==> src/rtl/radar_pkg.sv <==
// Shared types and default timing for the radar pulse-compression chain.
// Used by the pulse sequencer, the chirp generator and the FIR capture logic.
package radar_pkg;

   // Width of every frame/window counter in the chain.
   localparam int unsigned CNT_W = 16;

   // Default timing at 100 MHz: 50 us frame, 256-cycle chirp, 512-cycle receive window.
   localparam int unsigned DefPriCycles   = 5000;
   localparam int unsigned DefChirpLen    = 256;
   localparam int unsigned DefGuardCycles = 16;
   localparam int unsigned DefRxLen       = 512;

   // Sequencer states for one pulse repetition interval.
   typedef enum logic [2:0] {
      StIdle,
      StTx,
      StGuard,
      StRx,
      StDump,
      StWait
   } seq_state_e;

endpackage

==> src/rtl/radar_pulse_seq_pri_timer.sv <==
// Saturating frame (PRI) counter with synchronous clear.
// pri_last_o flags the final cycle of the frame; the count holds there until cleared.
module pri_timer #(
   parameter int unsigned PRI_CYCLES = radar_pkg::DefPriCycles,
   parameter int unsigned CNT_W      = radar_pkg::CNT_W
) (
   input  logic             clk,
   input  logic             rst,
   input  logic             clr_i,
   input  logic             en_i,
   output logic [CNT_W-1:0] pri_cnt_o,
   output logic             pri_last_o
);
   import radar_pkg::*;

   localparam logic [CNT_W-1:0] PriLast = CNT_W'(PRI_CYCLES - 1);

   logic [CNT_W-1:0] cnt_q, cnt_d;

   // Next count: clear wins, otherwise count up and stop at the last frame cycle.
   always_comb begin
      cnt_d = cnt_q;
      if (clr_i) begin
         cnt_d = '0;
      end else if (en_i && (cnt_q != PriLast)) begin
         cnt_d = cnt_q + 1'b1;
      end
   end

   // Counter register with synchronous reset.
   always_ff @(posedge clk) begin
      if (rst) begin
         cnt_q <= '0;
      end else begin
         cnt_q <= cnt_d;
      end
   end

   assign pri_cnt_o  = cnt_q;
   assign pri_last_o = (cnt_q == PriLast);

endmodule

==> src/rtl/radar_pulse_seq.sv <==
// Radar frame sequencer: transmit window, guard gap, receive window, result dump, then wait
// out the rest of the PRI. All outputs are registered decodes of the next state.
// Build option: define RADAR_PULSE_SEQ_DUMP_EN to enable the DUMP state, dump_req/dump_ack
// handshake and sticky overrun flag; without it RX goes straight to WAIT.
module radar_pulse_seq #(
   parameter int unsigned PRI_CYCLES   = radar_pkg::DefPriCycles,
   parameter int unsigned CHIRP_LEN    = radar_pkg::DefChirpLen,
   parameter int unsigned GUARD_CYCLES = radar_pkg::DefGuardCycles,
   parameter int unsigned RX_LEN       = radar_pkg::DefRxLen,
   parameter int unsigned CNT_W        = radar_pkg::CNT_W
) (
   input  logic             clk,
   input  logic             rst,
   input  logic             run,
   input  logic             dump_ack,
   output logic             chirp_start,
   output logic             chirp_en,
   output logic             dac_pd,
   output logic             fir_clear,
   output logic             fir_en,
   output logic             dump_req,
   output logic             busy,
   output logic             overrun,
   output logic [CNT_W-1:0] pulse_cnt
);
   import radar_pkg::*;

   // The whole TX/GUARD/RX sequence plus one decision cycle must fit inside a frame.
   if (PRI_CYCLES < CHIRP_LEN + GUARD_CYCLES + RX_LEN + 2) begin : g_bad_timing
      $fatal(1, "radar_pulse_seq: PRI_CYCLES too short for CHIRP_LEN+GUARD_CYCLES+RX_LEN+2");
   end

   localparam logic [CNT_W-1:0] ChirpLast = CNT_W'(CHIRP_LEN - 1);
   localparam logic [CNT_W-1:0] GuardLast = CNT_W'(GUARD_CYCLES - 1);
   localparam logic [CNT_W-1:0] RxLast    = CNT_W'(RX_LEN - 1);

   seq_state_e       state_q, state_d;
   logic [CNT_W-1:0] win_q, win_d;
   logic [CNT_W-1:0] pulse_cnt_q, pulse_cnt_d;
   logic             chirp_start_q, chirp_start_d;
   logic             chirp_en_q, chirp_en_d;
   logic             dac_pd_q, dac_pd_d;
   logic             fir_clear_q, fir_clear_d;
   logic             fir_en_q, fir_en_d;
   logic             busy_q, busy_d;
   logic             frame_start;
   logic [CNT_W-1:0] pri_cnt;
   logic             pri_last;

   pri_timer #(
      .PRI_CYCLES (PRI_CYCLES),
      .CNT_W      (CNT_W)
   ) u_pri_timer (
      .clk        (clk),
      .rst        (rst),
      .clr_i      (frame_start),
      .en_i       (state_q != StIdle),
      .pri_cnt_o  (pri_cnt),
      .pri_last_o (pri_last)
   );

   // Next state, window counter and next output values.
   always_comb begin
      state_d = state_q;
      win_d   = win_q + 1'b1;
      unique case (state_q)
         StIdle: begin
            win_d = '0;
            if (run) state_d = StTx;
         end
         StTx: begin
            if (win_q == ChirpLast) begin
               win_d   = '0;
               state_d = (GUARD_CYCLES == 0) ? StRx : StGuard;
            end
         end
         StGuard: begin
            if (win_q == GuardLast) begin
               win_d   = '0;
               state_d = StRx;
            end
         end
         StRx: begin
            if (win_q == RxLast) begin
               win_d = '0;
`ifdef RADAR_PULSE_SEQ_DUMP_EN
               state_d = StDump;
`else
               state_d = StWait;
`endif
            end
         end
`ifdef RADAR_PULSE_SEQ_DUMP_EN
         StDump: begin
            win_d = '0;
            // After an overrun the frame is already over, so skip WAIT entirely.
            if (dump_ack) begin
               if (pri_last) state_d = run ? StTx : StIdle;
               else          state_d = StWait;
            end
         end
`endif
         StWait: begin
            win_d = '0;
            if (pri_last) state_d = run ? StTx : StIdle;
         end
         default: begin
            win_d   = '0;
            state_d = StIdle;
         end
      endcase

      frame_start   = (state_d == StTx) && (state_q != StTx);
      chirp_start_d = frame_start;
      chirp_en_d    = (state_d == StTx);
      dac_pd_d      = (state_d == StIdle);
      // First cycle after TX: first GUARD cycle, or first RX cycle when there is no guard.
      fir_clear_d   = (state_q == StTx) && (state_d != StTx);
      fir_en_d      = (state_d == StRx);
      busy_d        = (state_d != StIdle);
      pulse_cnt_d   = frame_start ? pulse_cnt_q + 1'b1 : pulse_cnt_q;
   end

   // State, window counter and registered outputs.
   always_ff @(posedge clk) begin
      if (rst) begin
         state_q       <= StIdle;
         win_q         <= '0;
         pulse_cnt_q   <= '0;
         chirp_start_q <= 1'b0;
         chirp_en_q    <= 1'b0;
         dac_pd_q      <= 1'b1;
         fir_clear_q   <= 1'b0;
         fir_en_q      <= 1'b0;
         busy_q        <= 1'b0;
      end else begin
         state_q       <= state_d;
         win_q         <= win_d;
         pulse_cnt_q   <= pulse_cnt_d;
         chirp_start_q <= chirp_start_d;
         chirp_en_q    <= chirp_en_d;
         dac_pd_q      <= dac_pd_d;
         fir_clear_q   <= fir_clear_d;
         fir_en_q      <= fir_en_d;
         busy_q        <= busy_d;
      end
   end

`ifdef RADAR_PULSE_SEQ_DUMP_EN
   localparam logic [CNT_W-1:0] PriPenult = CNT_W'(PRI_CYCLES - 2);

   logic dump_req_q, dump_req_d;
   logic overrun_q, overrun_d;

   // Overrun arms when DUMP is still active as the frame counter reaches its last cycle.
   always_comb begin
      dump_req_d = (state_d == StDump);
      overrun_d  = overrun_q | ((state_d == StDump) && (pri_cnt >= PriPenult));
   end

   // Dump handshake and sticky overrun registers.
   always_ff @(posedge clk) begin
      if (rst) begin
         dump_req_q <= 1'b0;
         overrun_q  <= 1'b0;
      end else begin
         dump_req_q <= dump_req_d;
         overrun_q  <= overrun_d;
      end
   end

   assign dump_req = dump_req_q;
   assign overrun  = overrun_q;
`else
   logic unused_sig;
   assign unused_sig = dump_ack ^ (^pri_cnt);
   assign dump_req   = 1'b0;
   assign overrun    = 1'b0;
`endif

   assign chirp_start = chirp_start_q;
   assign chirp_en    = chirp_en_q;
   assign dac_pd      = dac_pd_q;
   assign fir_clear   = fir_clear_q;
   assign fir_en      = fir_en_q;
   assign busy        = busy_q;
   assign pulse_cnt   = pulse_cnt_q;

endmodule
==> config.mk <==
export PLATFORM = asap7
export DESIGN_NAME = radar_pulse_seq
export DESIGN_NICKNAME = d
export VERILOG_FILES = /design/src/rtl/radar_pkg.sv /design/src/rtl/radar_pulse_seq_pri_timer.sv /design/src/rtl/radar_pulse_seq.sv
export SDC_FILE = /design/constraint.sdc
export NUM_CORES = 1
export LEC_CHECK = 0
export BUFFER_PORTS_ARGS = -buffer_cell BUFx2_ASAP7_75t_R
export CAP_MARGIN = 20
export CORE_MARGIN = 2
export CORE_UTILIZATION = 64
export CORNER = TC
export CTS_CLUSTER_DIAMETER = 30
export DETAILED_ROUTE_END_ITERATION = 8
export PLACE_DENSITY = 0.86
export SYNTH_ARGS = -nofsm -noshare
export SYNTH_HDL_FRONTEND = slang
export SYNTH_SLANG_ARGS = --single-unit
==> constraint.sdc <==
# times in ps, capacitances in fF
create_clock -name clk -period 890 [get_ports clk]
set_input_delay 133.5 -clock clk [delete_from_list [all_inputs] [get_ports clk]]
set_output_delay 133.5 -clock clk [all_outputs]
set_load 3 [all_outputs]
==> asap7_excerpts/config.mk <==
# From asap7/config.mk (excerpt)
# A value set with ?= is a default, which the design's own settings replace.
export DONT_USE_CELLS          = *x1p*_ASAP7* *xp*_ASAP7*
export DONT_USE_CELLS          += SDF* ICG*
export MIN_ROUTING_LAYER       ?= M2
export MIN_CLK_ROUTING_LAYER   ?= M4
export MAX_ROUTING_LAYER       ?= M7
==> asap7_excerpts/tech.lef <==
# From asap7/lef/asap7_tech_1x_201209.lef (excerpt)
LAYER M2
  TYPE ROUTING ;
  DIRECTION HORIZONTAL ;
  WIDTH 0.018 ;
  PITCH 0.045 0.036 ;
END M2
LAYER M3
  TYPE ROUTING ;
  DIRECTION VERTICAL ;
  PITCH 0.036 ;
  WIDTH 0.018 ;
END M3
LAYER M4
  TYPE ROUTING ;
  DIRECTION HORIZONTAL ;
  PITCH 0.048 ;
  WIDTH 0.024 ;
END M4
LAYER M5
  TYPE ROUTING ;
  DIRECTION VERTICAL ;
  PITCH 0.048 ;
  WIDTH 0.024 ;
END M5
LAYER M6
  TYPE ROUTING ;
  DIRECTION HORIZONTAL ;
  PITCH 0.064 ;
  WIDTH 0.032 ;
END M6
LAYER M7
  TYPE ROUTING ;
  DIRECTION VERTICAL ;
  PITCH 0.064 ;
  WIDTH 0.032 ;
  TYPE ROUTING ;
  DIRECTION VERTICAL ;
END M7
# From asap7/lef/asap7sc7p5t_28_R_1x_220121a.lef (excerpt)
SITE asap7sc7p5t
  CLASS CORE ;
  SIZE 0.054 BY 0.270 ;
END asap7sc7p5t
==> asap7_excerpts/setRC.tcl <==
# From asap7/setRC.tcl (excerpt)
# kohm/um and fF/um, for estimates until the routed wires are extracted.
set_layer_rc -layer M2 -resistance 4.62311E-02 -capacitance 1.84542E-01
set_layer_rc -layer M3 -resistance 3.63251E-02 -capacitance 1.53955E-01
set_layer_rc -layer M4 -resistance 2.03083E-02 -capacitance 1.89434E-01
set_layer_rc -layer M5 -resistance 1.93005E-02 -capacitance 1.71593E-01
set_layer_rc -layer M6 -resistance 1.18619E-02 -capacitance 1.76146E-01
set_layer_rc -layer M7 -resistance 1.25311E-02 -capacitance 1.47030E-01
set_wire_rc -signal -resistance 3.23151E-02 -capacitance 1.73323E-01
set_wire_rc -clock -resistance 5.13971E-02 -capacitance 1.44549E-01
==> asap7_excerpts/cells.lib <==
/* An excerpt, not the whole library; the values are those that the flow read. Cells: for some kinds
   of gate, the type with the most instances after synthesis (run 1). It also covers part of the
   worst setup path after synthesis (run 1). Some of that path's arcs have their delay table, with
   only the index points near the path's slews and loads. Where several tables fit an arc's edges,
   the slowest sets its delay; tables that set no delay on this path are left out. All files have
   the units and conditions of the first. Everything else is left out. */
/* asap7/lib/NLDM/asap7sc7p5t_INVBUF_RVT_TT_nldm_220122.lib.gz */
library (asap7sc7p5t_INVBUF_RVT_TT_nldm_211120) {
  delay_model : table_lookup;
  capacitive_load_unit (1,ff);
  leakage_power_unit : "1pW";
  time_unit : "1ps";
  voltage_unit : "1V";
  nom_temperature : 25;
  nom_voltage : 0.7;
  operating_conditions (PVT_0P7V_25C) {
    process : 1;
    temperature : 25;
    voltage : 0.7;
  }
  cell (INVx1_ASAP7_75t_R) {
    area : 0.04374;
    leakage_power () {
      value : 51.1588;
    }
    pin (Y) {
      direction : output;
      function : "!A";
    }
    pin (A) {
      direction : input;
      capacitance : 0.619928;
      rise_capacitance : 0.619928;
      fall_capacitance : 0.619647;
    }
  }
}
/* asap7/lib/NLDM/asap7sc7p5t_SEQ_RVT_TT_nldm_220123.lib */
library (asap7sc7p5t_SEQ_RVT_TT_nldm_220123) {
  lu_table_template (delay_template_7x7) {
    variable_1 : input_net_transition;
    variable_2 : total_output_net_capacitance;
  }
  cell (DFFHQNx1_ASAP7_75t_R) {
    area : 0.2916;
    leakage_power () {
      value : 229.737;
    }
    pin (QN) {
      direction : output;
      function : "IQN";
      timing () {
        related_pin : "CLK";
        timing_sense : non_unate;
        timing_type : rising_edge;
        cell_fall (delay_template_7x7) {
          index_1 ("5, 10");
          index_2 ("2.88, 5.76");
          values ( \
            "58.9449, 71.3712", \
            "60.6831, 73.1098" \
          );
        }
      }
    }
    pin (CLK) {
      direction : input;
      capacitance : 0.474736;
      rise_capacitance : 0.474467;
      fall_capacitance : 0.474736;
    }
    pin (D) {
      direction : input;
      capacitance : 0.558822;
      rise_capacitance : 0.558822;
      fall_capacitance : 0.555706;
    }
    ff (IQN,IQNN) {
      clocked_on : "CLK";
      next_state : "!D";
    }
  }
}
/* asap7/lib/NLDM/asap7sc7p5t_SIMPLE_RVT_TT_nldm_211120.lib.gz */
library (asap7sc7p5t_SIMPLE_RVT_TT_nldm_211120) {
  lu_table_template (delay_template_7x7_x1) {
    variable_1 : input_net_transition;
    variable_2 : total_output_net_capacitance;
  }
  cell (AND2x2_ASAP7_75t_R) {
    area : 0.08748;
    pin (Y) {
      direction : output;
      function : "(A * B)";
      timing () {
        related_pin : "B";
        timing_sense : positive_unate;
        timing_type : combinational;
        cell_rise (delay_template_7x7_x1) {
          index_1 ("5, 10");
          index_2 ("1.44, 2.88, 5.76");
          values ( \
            "19.3874, 22.9997, 29.2926", \
            "21.042, 24.6474, 30.9179" \
          );
        }
      }
    }
    pin (A) {
      direction : input;
      capacitance : 0.483326;
      rise_capacitance : 0.483326;
      fall_capacitance : 0.470103;
    }
    pin (B) {
      direction : input;
      capacitance : 0.526322;
      rise_capacitance : 0.526025;
      fall_capacitance : 0.526322;
    }
  }
  cell (AND3x1_ASAP7_75t_R) {
    area : 0.08748;
    leakage_power () {
      value : 100.76;
    }
    pin (Y) {
      direction : output;
      function : "(A * B * C)";
    }
    pin (A) {
      direction : input;
      capacitance : 0.589755;
      rise_capacitance : 0.589102;
      fall_capacitance : 0.589755;
    }
    pin (B) {
      direction : input;
      capacitance : 0.553015;
      rise_capacitance : 0.553015;
      fall_capacitance : 0.541101;
    }
    pin (C) {
      direction : input;
      capacitance : 0.55229;
      rise_capacitance : 0.55229;
      fall_capacitance : 0.539277;
    }
  }
  cell (OR3x1_ASAP7_75t_R) {
    area : 0.08748;
    leakage_power () {
      value : 98.7865;
    }
    pin (Y) {
      direction : output;
      function : "(A) + (B) + (C)";
    }
    pin (A) {
      direction : input;
      capacitance : 0.591509;
      rise_capacitance : 0.591509;
      fall_capacitance : 0.589412;
    }
    pin (B) {
      direction : input;
      capacitance : 0.553062;
      rise_capacitance : 0.541743;
      fall_capacitance : 0.553062;
    }
    pin (C) {
      direction : input;
      capacitance : 0.553348;
      rise_capacitance : 0.540973;
      fall_capacitance : 0.553348;
    }
  }
  cell (OR4x1_ASAP7_75t_R) {
    area : 0.10206;
    pin (Y) {
      direction : output;
      function : "(A) + (B) + (C) + (D)";
      timing () {
        related_pin : "D";
        timing_sense : positive_unate;
        timing_type : combinational;
        cell_fall (delay_template_7x7_x1) {
          index_1 ("20, 40, 80");
          index_2 ("0.72, 1.44, 2.88");
          values ( \
            "39.549, 43.6281, 50.2253", \
            "42.9612, 47.0284, 53.5922", \
            "47.8582, 52.0525, 58.8766" \
          );
        }
      }
    }
    pin (A) {
      direction : input;
      capacitance : 0.596175;
      rise_capacitance : 0.596175;
      fall_capacitance : 0.592498;
    }
    pin (B) {
      direction : input;
      capacitance : 0.551855;
      rise_capacitance : 0.541074;
      fall_capacitance : 0.551855;
    }
    pin (C) {
      direction : input;
      capacitance : 0.547777;
      rise_capacitance : 0.537029;
      fall_capacitance : 0.547777;
    }
    pin (D) {
      direction : input;
      capacitance : 0.567232;
      rise_capacitance : 0.554792;
      fall_capacitance : 0.567232;
    }
  }
  cell (OR5x1_ASAP7_75t_R) {
    area : 0.11664;
    pin (Y) {
      direction : output;
      function : "(A) + (B) + (C) + (D) + (E)";
      timing () {
        related_pin : "C";
        timing_sense : positive_unate;
        timing_type : combinational;
        cell_fall (delay_template_7x7_x1) {
          index_1 ("20, 40");
          index_2 ("1.44, 2.88, 5.76");
          values ( \
            "50.6988, 57.9767, 69.8347", \
            "54.5835, 61.8386, 73.7033" \
          );
        }
      }
      timing () {
        related_pin : "E";
        timing_sense : positive_unate;
        timing_type : combinational;
        cell_fall (delay_template_7x7_x1) {
          index_1 ("20, 40");
          index_2 ("2.88, 5.76");
          values ( \
            "60.2208, 72.0801", \
            "63.4548, 75.3126" \
          );
        }
      }
    }
    pin (A) {
      direction : input;
      capacitance : 0.516661;
      rise_capacitance : 0.516661;
      fall_capacitance : 0.515297;
    }
    pin (B) {
      direction : input;
      capacitance : 0.469667;
      rise_capacitance : 0.458156;
      fall_capacitance : 0.469667;
    }
    pin (C) {
      direction : input;
      capacitance : 0.468006;
      rise_capacitance : 0.456165;
      fall_capacitance : 0.468006;
    }
    pin (D) {
      direction : input;
      capacitance : 0.468636;
      rise_capacitance : 0.457041;
      fall_capacitance : 0.468636;
    }
    pin (E) {
      direction : input;
      capacitance : 0.505944;
      rise_capacitance : 0.493509;
      fall_capacitance : 0.505944;
    }
  }
  cell (XOR2x2_ASAP7_75t_R) {
    area : 0.16038;
    pin (Y) {
      direction : output;
      function : "(A * !B) + (!A * B)";
      timing () {
        related_pin : "B";
        timing_sense : negative_unate;
        timing_type : combinational;
        when : "A";
        cell_rise (delay_template_7x7_x1) {
          index_1 ("10, 20");
          index_2 ("1.44, 2.88, 5.76");
          values ( \
            "34.2749, 38.0655, 44.5554", \
            "37.7394, 41.5295, 48.0387" \
          );
        }
      }
    }
    pin (A) {
      direction : input;
      capacitance : 0.920837;
      rise_capacitance : 0.839147;
      fall_capacitance : 0.920837;
    }
    pin (B) {
      direction : input;
      capacitance : 0.972031;
      rise_capacitance : 0.972031;
      fall_capacitance : 0.964337;
    }
  }
}
; Cells and area after synthesis (run 1), for the excerpt's cell types
[synth_cell_usage]
columns = cell_type, n, area_um2
row1 = DFFHQNx1, 57, 16.621
row2 = INVx1, 43, 1.881
row3 = AND3x1, 35, 3.062
row4 = OR3x1, 18, 1.575
row5 = AND2x2, 17, 1.487
row6 = OR5x1, 13, 1.516
row7 = OR4x1, 12, 1.225
row8 = XOR2x2, 8, 1.283
row9 = types not in the excerpt (20), 126, 14.011
row10 = all cells, 329, 42.661

; Slew, load and delay along the worst setup path after synthesis (run 1)
; No wires, ideal clock.
[synth_launch]
path_kind = reg-to-reg
launch_clock_arrival_ps = 0.0
[synth_path_arcs]
columns = cell_type, arc, edges, input_transition_ps, load_fF, cell_delay_ps, t_out_ps
row1 = DFFHQNx1, CLK->QN, rise->fall, 0.0, 3.41, 59.5, 59.5
row2 = OR5x1, C->Y, fall->fall, 38.3, 2.05, 57.4, 116.8
row3 = OR5x1, D->Y, fall->fall, 26.0, 3.11, 61.7, 178.5
row4 = OR5x1, E->Y, fall->fall, 33.1, 3.09, 63.2, 241.7
row5 = OR4x1, D->Y, fall->fall, 33.0, 1.51, 46.1, 287.8
row6 = XOR2x2, B->Y, fall->rise, 19.9, 0.53, 35.3, 323.1
row7 = AND2x2, B->Y, rise->rise, 8.9, 0.56, 18.5, 341.6
[synth_path_end]
arrival_ps = 341.6
required_time_ps = 872.8
slack_ps = 531.2

==> results.py, run 1 <==
metrics = {
    "status": {
        "status": "completed",
    },
    "routing": {
        "vias": 2911,
        "routed_via_density": 7.135,
        "wl_m3_um": 339,
        "dr.first_iter.drc_count": 114,
        "wire_per_inst_um": 1.703,
        "wl_m4_um": 50,
        "routed_wirelength_um": 695,
        "drt-m2-wl_um": 281,
        "ant_nets": 0,
        "remaining_drc_errors": 0,
        "drtPass1Iterations": 4,
        "routed.top_layer": "M5",
    },
    "placed_design": {
        "dp_slack_ps": 479.6,
        "place_congestion": 0.5428,
        "dp_hpwl_um": 497.2,
        "io_buffers": 24,
    },
    "grt": {
        "grt_max_degree": 22,
        "grt_pass1_vias": 2696,
        "grt_pass1_wl_um": 1145,
        "overflow": 0,
        "grt_use_total_pct": 5.772,
    },
    "cells_and_area": {
        "fin_nets": 352,
        "n_antenna_cell": 0,
        "drive_above_1_share_pct": 26.57,
        "area_growth_pct": 7.621,
        "layout.cells.most_common": "DFFHQNx1",
        "final_cell_mix": "DFFHQNx1 (57), INVx1 (43), AND3x1 (35)",
    },
    "synthesis": {
        "synth_top_area_share_pct": 38.96,
        "synth_area_leaders": "DFFHQNx1 (39%), AND3x1 (7.2%), INVx1 (4.4%)",
        "syn_inst": 329,
        "yosys.area.top_type": "DFFHQNx1",
        "ys.warnings.count": 1,
        "yosysSeqAreaShare_pct": 38.96,
        "netlist_area_um2": 42.66,
        "synthArstFlopShare_pct": 0,
        "syn_area_per_cell_um2": 0.1297,
        "ys_seq_elements": 57,
        "synth.distinct_cells": 28,
        "ys.flop_type": "DFFHQNx1",
    },
    "sta": {
        "rsz0062_at_grt": "no",
        "hold_violations": 0,
        "period_share_pct": 43.00,
        "fin_ws_ps": 507.3,
        "finClkSkew_ps": 4.844,
        "final_max_slew_viol_count": 0,
        "setup_tns_ps": 0,
        "fin_crit_ps": 382.7,
        "worstMarginPinSlew_ps": 152.2,
        "slew_headroom_pct": 52.45,
        "finalSetupViolCount": 0,
        "max_freq_mhz": 2613,
    },
    "clock_tree": {
        "cts_buffer_depth": 2,
        "cts-buffers-inserted": 9,
        "clock_sinks": 57,
        "clock_latency_ps": 60,
        "cts_setup_buffers": 0,
        "clk_pin_slew_worst_paths_ps": 27,
        "cts_tree": "done",
        "ctsHoldBuffers": 0,
        "htreeDepth": 3,
        "cts-root-buf": "BUFx2",
        "cts_resized": 0,
    },
    "die": {
        "die_y_um": 12.16,
        "placeableCoreArea_um2": 63.42,
        "die_w_um": 12.16,
        "num_rows": 29,
        "io_pins": 28,
        "dieArea_um2": 148.0,
        "start_util_pct": 67.26,
    },
    "power": {
        "power_leakage_uw": 0.04083,
        "ir_drop_mv": 0.7648,
        "p_per_area_nw_per_um2": 2828,
    },
    "setup_path": {
        "cp.required_ps": 945,
        "worst_setup_path_end_kind": "register",
        "critPathArrivalTime_ps": 438,
        "startpoint_type": "register",
        "critPathKind": "reg2reg",
        "worstPathMaxFanout": 8,
    },
    "job": {
        "drv_cap": 0,
    },
    "worst_hold_path": {
        "min_path_type": "reg2reg",
    },
}
[per-stage QoR]
stage | std cells | hold WS, ps | instance area [um^2] | utilization (%) | power (uW)
floorplan | 330 | 66.00 | 42.70 | - | 89.88
CTS | 408 | 68.39 | 45.91 | 72.39 | 130.1
global placement | 395 | 68.76 | 44.83 | 70.69 | 90.79
finish | 408 | 68.45 | 45.91 | 72.39 | 129.8
detailed placement | 395 | 68.85 | 44.83 | 70.69 | 90.91
global route | 408 | 71.07 | 45.91 | 72.39 | 133.4
[power by group]
group	total (uW)	switching [uW]	internal [uW]	leakage (uW)
Combinational	9.97	6.63	3.31	0.0272
Clock	42.2	24.9	17.3	0.00109
Sequential	77.7	1.17	76.5	0.0125
Total	130	32.7	97.1	0.0408
[registers in the layout (all words and copies together) (netlist names)]
signal,flops
state_q,3
fir_en,1
win_q,16
chirp_en,1
chirp_start,1
u_pri_timer.pri_cnt_o,16
fir_clear,1
dac_pd,1
busy,1
pulse_cnt,16
[metal layers]
layer | up-vias | global-route usage [%]
M7 | - | 0
M6 | 0 | 0
M5 | 0 | 2.384
M4 | 34 | 1.789
M3 | 121 | 11.16
M2 | 1566 | 12.80
M1 | 1190 | -
[worst max-delay path: stages, from the launching register on]
cell	delay, ps
DFFHQNx1	74
OR5x1	62
OR3x1	59
OR3x1	51
AO221x1	47
OR4x1	45
OA211x2	38
[cell families (layout without fill, tap and decap cells)]
family / count (synthesis) / count (layout) / synth area share, %
AO/OA/AOI/OAI: 49 / 49 / 15.58
XOR/XNOR: 11 / 11 / 4.135
AND/OR/NAND/NOR: 151 / 151 / 33.73
buffers and inverters: 60 / 80 / 7.485
other: 1 / 2 / 0.1025
flip-flops: 57 / 57 / 38.96
[area by class of cell]
type,instances,area [um^2]
Timing Repair Buffer,24,1.750
Tap cell,58,1.691
Clock buffer,13,1.079
Fill cell,330,17.51
Multi-Input combinational cell,211,22.80
Sequential cell,57,16.62
Tie cell,2,0.08748
Inverter,43,1.881
[synth_stat cells, types with 8 or more instances]
cell,n
BUFx2,16
NOR2x1,14
OR5x1,13
OR4x1,12
NAND2x1,15
OAI21x1,9
OR3x1,18
AO21x1,13
DFFHQNx1,57
OA21x2,8
AND4x1,9
AND2x2,17
AND3x1,35
INVx1,43
XOR2x2,8
[path summary, 6_finish.rpt]
| check | slack [ps] | start | to | depth (start not counted) |
|---|---|---|---|---|
| worst max-delay path | 507 | win_q[0]$_SDFF_PP0_ | pulse_cnt[14]$_SDFFE_PP0P_ | 6 |
| worst min-delay path | 68 | win_q[12]$_SDFF_PP0_ | win_q[12]$_SDFF_PP0_ | 2 |
| worst max register to register | 507 | win_q[0]$_SDFF_PP0_ | pulse_cnt[14]$_SDFFE_PP0P_ | 6 |
| worst min register to register | 68 | win_q[12]$_SDFF_PP0_ | win_q[12]$_SDFF_PP0_ | 2 |
Power figures use the tool's default switching activity.
==> run 2: changes to the inputs <==
ABC_AREA = 1   (was default)
CORE_UTILIZATION = 55   (was 64)
PLACE_DENSITY = 0.79   (was 0.86)
clock period = 350 ps   (was 890 ps; I/O delays follow)
==> run 2 against run 1 <==
Net effect:
- sequential power rose to 2.5 times the previous value
- via count down 1.2%
- global-route usage shrank 0.62 points
- clock power grew to 4.5 times the previous value
- flip-flop and latch count stayed put
- clock skew grew 2.2 ps
- cell count grew 21%
- register-to-register slack got worse by 490 ps
- combinational power increased to 4.2 times the previous value
- power grew to 3.3 times the previous value
- largest cell class unchanged
==> results.py, run 2 <==
metrics = {
    "grt": {
        "overflow": 0,
        "grt_use_total_pct": 5.148,
        "grt_pass1_wl_um": 1231,
        "grt_max_degree": 24,
        "grt_pass1_vias": 2885,
    },
    "clock_tree": {
        "clock_latency_ps": 64,
        "cts_buffer_depth": 2,
        "cts-buffers-inserted": 9,
        "cts_tree": "done",
        "clk_pin_slew_worst_paths_ps": 34,
        "ctsHoldBuffers": 0,
        "clock_sinks": 57,
        "cts-root-buf": "BUFx2",
        "htreeDepth": 3,
    },
    "cells_and_area": {
        "final_cell_mix": "NAND2x1 (59), DFFHQNx1 (57), NOR2x1 (55)",
        "drive_above_1_share_pct": 31.22,
        "layout.cells.most_common": "NAND2x1",
        "final_util_pct": 64.93,
        "n_fill_cell": 443,
        "n_antenna_cell": 0,
        "area_growth_pct": 14.37,
        "fin_nets": 425,
    },
    "setup_path": {
        "rr_endpoint": "u_pri_timer.pri_cnt_o[14]$_SDFFE_PP0P_",
        "cp.buffers_inverters": 2,
        "critPathKind": "reg2reg",
        "crit_family": "simple AND/OR/NAND/NOR gates",
        "crit_top_cell": "NAND2x2",
        "critPathArrivalTime_ps": 384,
        "slowest_stage": "DFFHQNx1",
        "r2r-start": "win_q[5]$_SDFF_PP0_",
        "worstRegToRegCells": 13,
        "r2r_slack_ps": 15,
        "cp_cell_sequence": "NOR2x1, NAND2x1, NOR2x2, INVx3, OAI21x1, NAND2x2, NOR2x2, NAND2x2, NOR2x2, NAND2x2, NAND2x2, BUFx12f, NOR2x1",
        "worst_setup_path_end_kind": "register",
        "worstPathMaxFanout": 16,
        "crit_path_max_incr_delay_ps": 68,
        "cp.required_ps": 398,
        "startpoint_type": "register",
    },
    "routing": {
        "routed_via_density": 5.822,
        "routed_wirelength_um": 710,
        "dr.first_iter.drc_count": 55,
        "remaining_drc_errors": 0,
        "drt-m2-wl_um": 283,
        "vias": 2876,
        "ant_nets": 0,
        "wl_m3_um": 363,
        "drtPass1Iterations": 2,
        "wl_m4_um": 48,
        "wire_per_inst_um": 1.437,
    },
    "synthesis": {
        "yosysSeqAreaShare_pct": 34.14,
        "syn_area_per_cell_um2": 0.1291,
        "yosysMostFrequentCell": "NAND2x1",
        "synth_common_cells": "NAND2x1 (59), DFFHQNx1 (57), NOR2x1 (55)",
        "yosys.area.top_type": "DFFHQNx1",
        "ys.flop_type": "DFFHQNx1",
        "ys.warnings.count": 1,
        "netlist_area_um2": 48.68,
        "synth_area_leaders": "DFFHQNx1 (34%), NAND2x1 (11%), NOR2x1 (9.9%)",
        "syn_inst": 377,
        "synthArstFlopShare_pct": 0,
        "synth_top_area_share_pct": 34.14,
        "ys_seq_elements": 57,
        "synth.distinct_cells": 27,
    },
    "sta": {
        "worstMarginPinSlew_ps": 136.1,
        "period_share_pct": 95.82,
        "rsz0062_at_grt": "no",
        "fin_crit_ps": 335.4,
        "setup_tns_ps": 0,
        "final_max_slew_viol_count": 0,
        "finClkSkew_ps": 7.093,
        "finalSetupViolCount": 0,
        "max_freq_mhz": 2982,
        "hold_violations": 0,
        "fin_ws_ps": 14.63,
        "slew_headroom_pct": 57.46,
        "hold_slack_ps": 37.90,
    },
    "worst_hold_path": {
        "worstHoldEndpoint": "pulse_cnt[4]$_SDFFE_PP0P_",
        "min_path_type": "in2reg",
        "min-delay-start": "rst",
        "hold_depth": 2,
    },
    "placed_design": {
        "io_buffers": 24,
        "place_congestion": 0.5361,
        "dp_hpwl_um": 539.2,
        "dp_slack_ps": 11.64,
    },
    "power": {
        "power_leakage_uw": 0.05189,
        "p_per_area_nw_per_um2": 7694,
        "ir_drop_mv": 3.922,
    },
    "die": {
        "num_rows": 34,
        "start_util_pct": 56.77,
        "io_pins": 28,
        "die_w_um": 13.41,
        "die_y_um": 13.41,
        "placeableCoreArea_um2": 85.76,
        "dieArea_um2": 179.8,
    },
    "status": {
        "status": "completed",
    },
    "job": {
        "drv_cap": 0,
    },
}
==> run 2: cell families after synthesis <==
kind of cell	synth area share (%)
flops	34.14
compound gates	9.644
simple gates	36.99
other cells	0.08985
xor+xnor	12.52
buf+inv	6.619
==> run 2: repair_timing <==
item	CTS	global route
endpoints found under the setup margin	0	32
endpoints found under the hold margin	0	0
setup buffers	0	8
resized for setup	0	3
==> run 2: cell type report <==
type	instances	area [um^2]	area share, %
Clock buffer	15	2.129	3.823
Clock inverter	1	0.07290	0.1309
Inverter	49	2.172	3.902
Multi-Input combinational cell	259	28.80	51.72
Sequential cell	57	16.62	29.85
Tap cell	68	1.983	3.561
Tie cell	2	0.08748	0.1571
Timing Repair Buffer	43	3.820	6.860
==> run 2: power by group <==
group	switching [uW]	leakage (uW)	internal, uW
sequential	2.13	0.0125	195
clock	74.4	0.00294	115
combinational	27.4	0.0364	14.7
==> run 2: worst max path at each step <==
stage | start | end | slack [ps] | cells past startpoint
floorplan | win_q[0]$_SDFF_PP0_ | u_pri_timer.pri_cnt_o[0]$_SDFFE_PP0P_ | 3 | 13
global placement | win_q[1]$_SDFF_PP0_ | u_pri_timer.pri_cnt_o[14]$_SDFFE_PP0P_ | 16 | 13
detailed placement | win_q[1]$_SDFF_PP0_ | u_pri_timer.pri_cnt_o[12]$_SDFFE_PP0P_ | 12 | 13
CTS | win_q[1]$_SDFF_PP0_ | u_pri_timer.pri_cnt_o[9]$_SDFFE_PP0P_ | 7 | 13
global route | win_q[5]$_SDFF_PP0_ | u_pri_timer.pri_cnt_o[9]$_SDFFE_PP0P_ | 2 | 13
finish | win_q[5]$_SDFF_PP0_ | u_pri_timer.pri_cnt_o[14]$_SDFFE_PP0P_ | 15 | 13
==> run 2: per-layer routing <==
layer	GRT usage [%]	vias up	part of all wire (%)
M7	0	-	0
M6	0	0	0
M5	1.197	0	2.1
M4	2.713	25	6.8
M3	11.11	86	51
M2	9.892	1520	40
M1	-	1245	-
==> run 2: stage by stage <==
step / instances / instance area [um^2] / total power [uW]
after floorplan: 378 / 48.73 / 239.9
after global placement: 470 / 52.55 / 245.7
after detailed placement: 470 / 52.55 / 246.0
after CTS: 486 / 54.75 / 428.9
after global routing: 494 / 55.68 / 440.2
final: 494 / 55.68 / 428.4
==> run 3: changes to the inputs <==
BUFFER_PORTS_ARGS = -buffer_cell BUFx4_ASAP7_75t_R   (was -buffer_cell BUFx2_ASAP7_75t_R)
CTS_BUF_LIST = BUFx16f_ASAP7_75t_R   (was default)
CTS_CLUSTER_SIZE = 28   (was default)
==> run 3 against run 2 <==
Net effect:
- via count is 0.45% lower
- die area stayed put
- global-route usage is 0.076 points higher
- clock power is 48% higher
- core utilization is 1.4 points higher
- non-clock buffer count is 5 lower
- clock-buffer cell count is 6 lower
- power is 22% higher
- worst hold slack better by 9.2 ps
- cell count is 1.0% lower
- critical endpoint is now pulse_cnt[15]$_SDFFE_PP0P_
==> results.py, run 3 (synthesis gave the netlist of run 2 again) <==
metrics = {
    "grt": {
        "grt_max_degree": 24,
        "overflow": 0,
        "grt_pass1_wl_um": 1237,
        "grt_pass1_vias": 2913,
        "grt_use_total_pct": 5.225,
    },
    "setup_path": {
        "startpoint_type": "register",
        "r2r_slack_ps": 20,
        "worst_setup_path_end_kind": "register",
        "worstPathMaxFanout": 17,
        "cp.required_ps": 379,
        "critPathKind": "reg2reg",
        "critPathArrivalTime_ps": 359,
    },
    "clock_tree": {
        "cts-buffers-inserted": 9,
        "clk_pin_slew_worst_paths_ps": 10,
        "cts_buffer_depth": 2,
        "cts-root-buf": "BUFx16f",
        "cts_resized": 0,
        "ctsHoldBuffers": 0,
        "clock_sinks": 57,
        "cts_tree": "done",
        "clock_latency_ps": 47,
        "htreeDepth": 3,
        "cts_setup_buffers": 0,
    },
    "sta": {
        "final_max_slew_viol_count": 0,
        "finClkSkew_ps": 3.890,
        "worstMarginPinSlew_ps": 74.66,
        "rsz0062_at_grt": "no",
        "fin_ws_ps": 20.49,
        "hold_violations": 0,
        "max_freq_mhz": 3035,
        "setup_tns_ps": 0,
        "slew_headroom_pct": 76.67,
        "finalSetupViolCount": 0,
        "fin_crit_ps": 329.5,
        "period_share_pct": 94.15,
    },
    "routing": {
        "dr.first_iter.drc_count": 35,
        "ant_nets": 0,
        "vias": 2863,
        "drtPass1Iterations": 4,
        "wire_per_inst_um": 1.411,
        "remaining_drc_errors": 0,
        "routed_wirelength_um": 690,
        "routed_via_density": 5.855,
    },
    "cells_and_area": {
        "multi_input_area_um2": 28.80,
        "layout.cells.most_common": "NAND2x1",
        "register_area_um2": 16.62,
        "drive_above_1_share_pct": 30.17,
        "final_cell_mix": "NAND2x1 (59), DFFHQNx1 (57), NOR2x1 (55)",
        "n_antenna_cell": 0,
        "n_fill_cell": 428,
        "fin_nets": 420,
        "final_util_pct": 66.32,
        "area_growth_pct": 16.83,
    },
    "die": {
        "die_w_um": 13.41,
        "io_pins": 28,
        "num_rows": 34,
        "start_util_pct": 56.77,
        "dieArea_um2": 179.8,
        "die_y_um": 13.41,
        "placeableCoreArea_um2": 85.76,
    },
    "placed_design": {
        "io_buffers": 24,
        "place_congestion": 0.5284,
        "dp_hpwl_um": 521.5,
        "dp_slack_ps": 16.89,
    },
    "power": {
        "p_per_area_nw_per_um2": 9197,
        "power_leakage_uw": 0.05448,
        "totalPowerFinal_uw": 523.1,
        "ir_drop_mv": 3.859,
    },
    "status": {
        "status": "completed",
    },
    "job": {
        "drv_cap": 0,
    },
    "worst_hold_path": {
        "min_path_type": "in2reg",
    },
}
run 3: cell types whose count changed in the layout (fill, tap and decap cells not counted), sizes merged:
cell and delta:
BUF -11, INV +6
run 3: path summary, 6_finish.rpt:
path / to / cells past startpoint / from
setup reg to reg: pulse_cnt[15]$_SDFFE_PP0P_ / 13 / win_q[5]$_SDFF_PP0_
hold / removal: pulse_cnt[3]$_SDFFE_PP0P_ / 2 / rst
setup / recovery: pulse_cnt[15]$_SDFFE_PP0P_ / 13 / win_q[5]$_SDFF_PP0_
hold reg to reg: u_pri_timer.pri_cnt_o[9]$_SDFFE_PP0P_ / 3 / u_pri_timer.pri_cnt_o[8]$_SDFFE_PP0P_
run 3: metal layers:
layer / wire length [um] / track usage, %
M2: 263 / 10.16
M3: 353 / 10.73
M4: 54 / 3.044
M5: 18 / 1.513
M6: 0 / 0
M7: 0 / 0
run 3: layout make-up:
class                           count  share of cell area (%)
Timing Repair Buffer               38                   6.767
Multi-Input combinational cell    259                   50.63
Tie cell                            2                  0.1538
Clock inverter                      7                  0.8459
Inverter                           49                   3.820
Tap cell                           68                   3.486
Sequential cell                    57                   29.22
Clock buffer                        9                   5.076
run 3: power breakdown:
part / internal, uW / switching [uW] / leakage [uW]
Combinational: 15.1 / 27.1 / 0.0369
Sequential: 199 / 2.14 / 0.0125
Clock: 182 / 97.0 / 0.00509
run 3: critical path, cell delays in order, from the launching register on:
cell and delay [ps]:
DFFHQNx1 63, NOR2x1 23, NAND2x1 24, NOR2x2 21, INVx3 14, OAI21x1 15, NAND2x2 18, NOR2x2 17
NAND2x2 21, NOR2x2 15, NAND2x2 17, BUFx6f 31, NAND2x1 15, AOI21x1 13
run 3: per-stage QoR:
stage          area [um^2]  hold WS [ps]  instances
5_1_grt              56.88         48.77        489
2_1_floorplan        48.73         69.28        378
3_5_place_dp         53.33         73.02        471
4_1_cts              56.70         47.29        487
6_report             56.88         47.06        489
3_3_place_gp         53.33         71.88        471
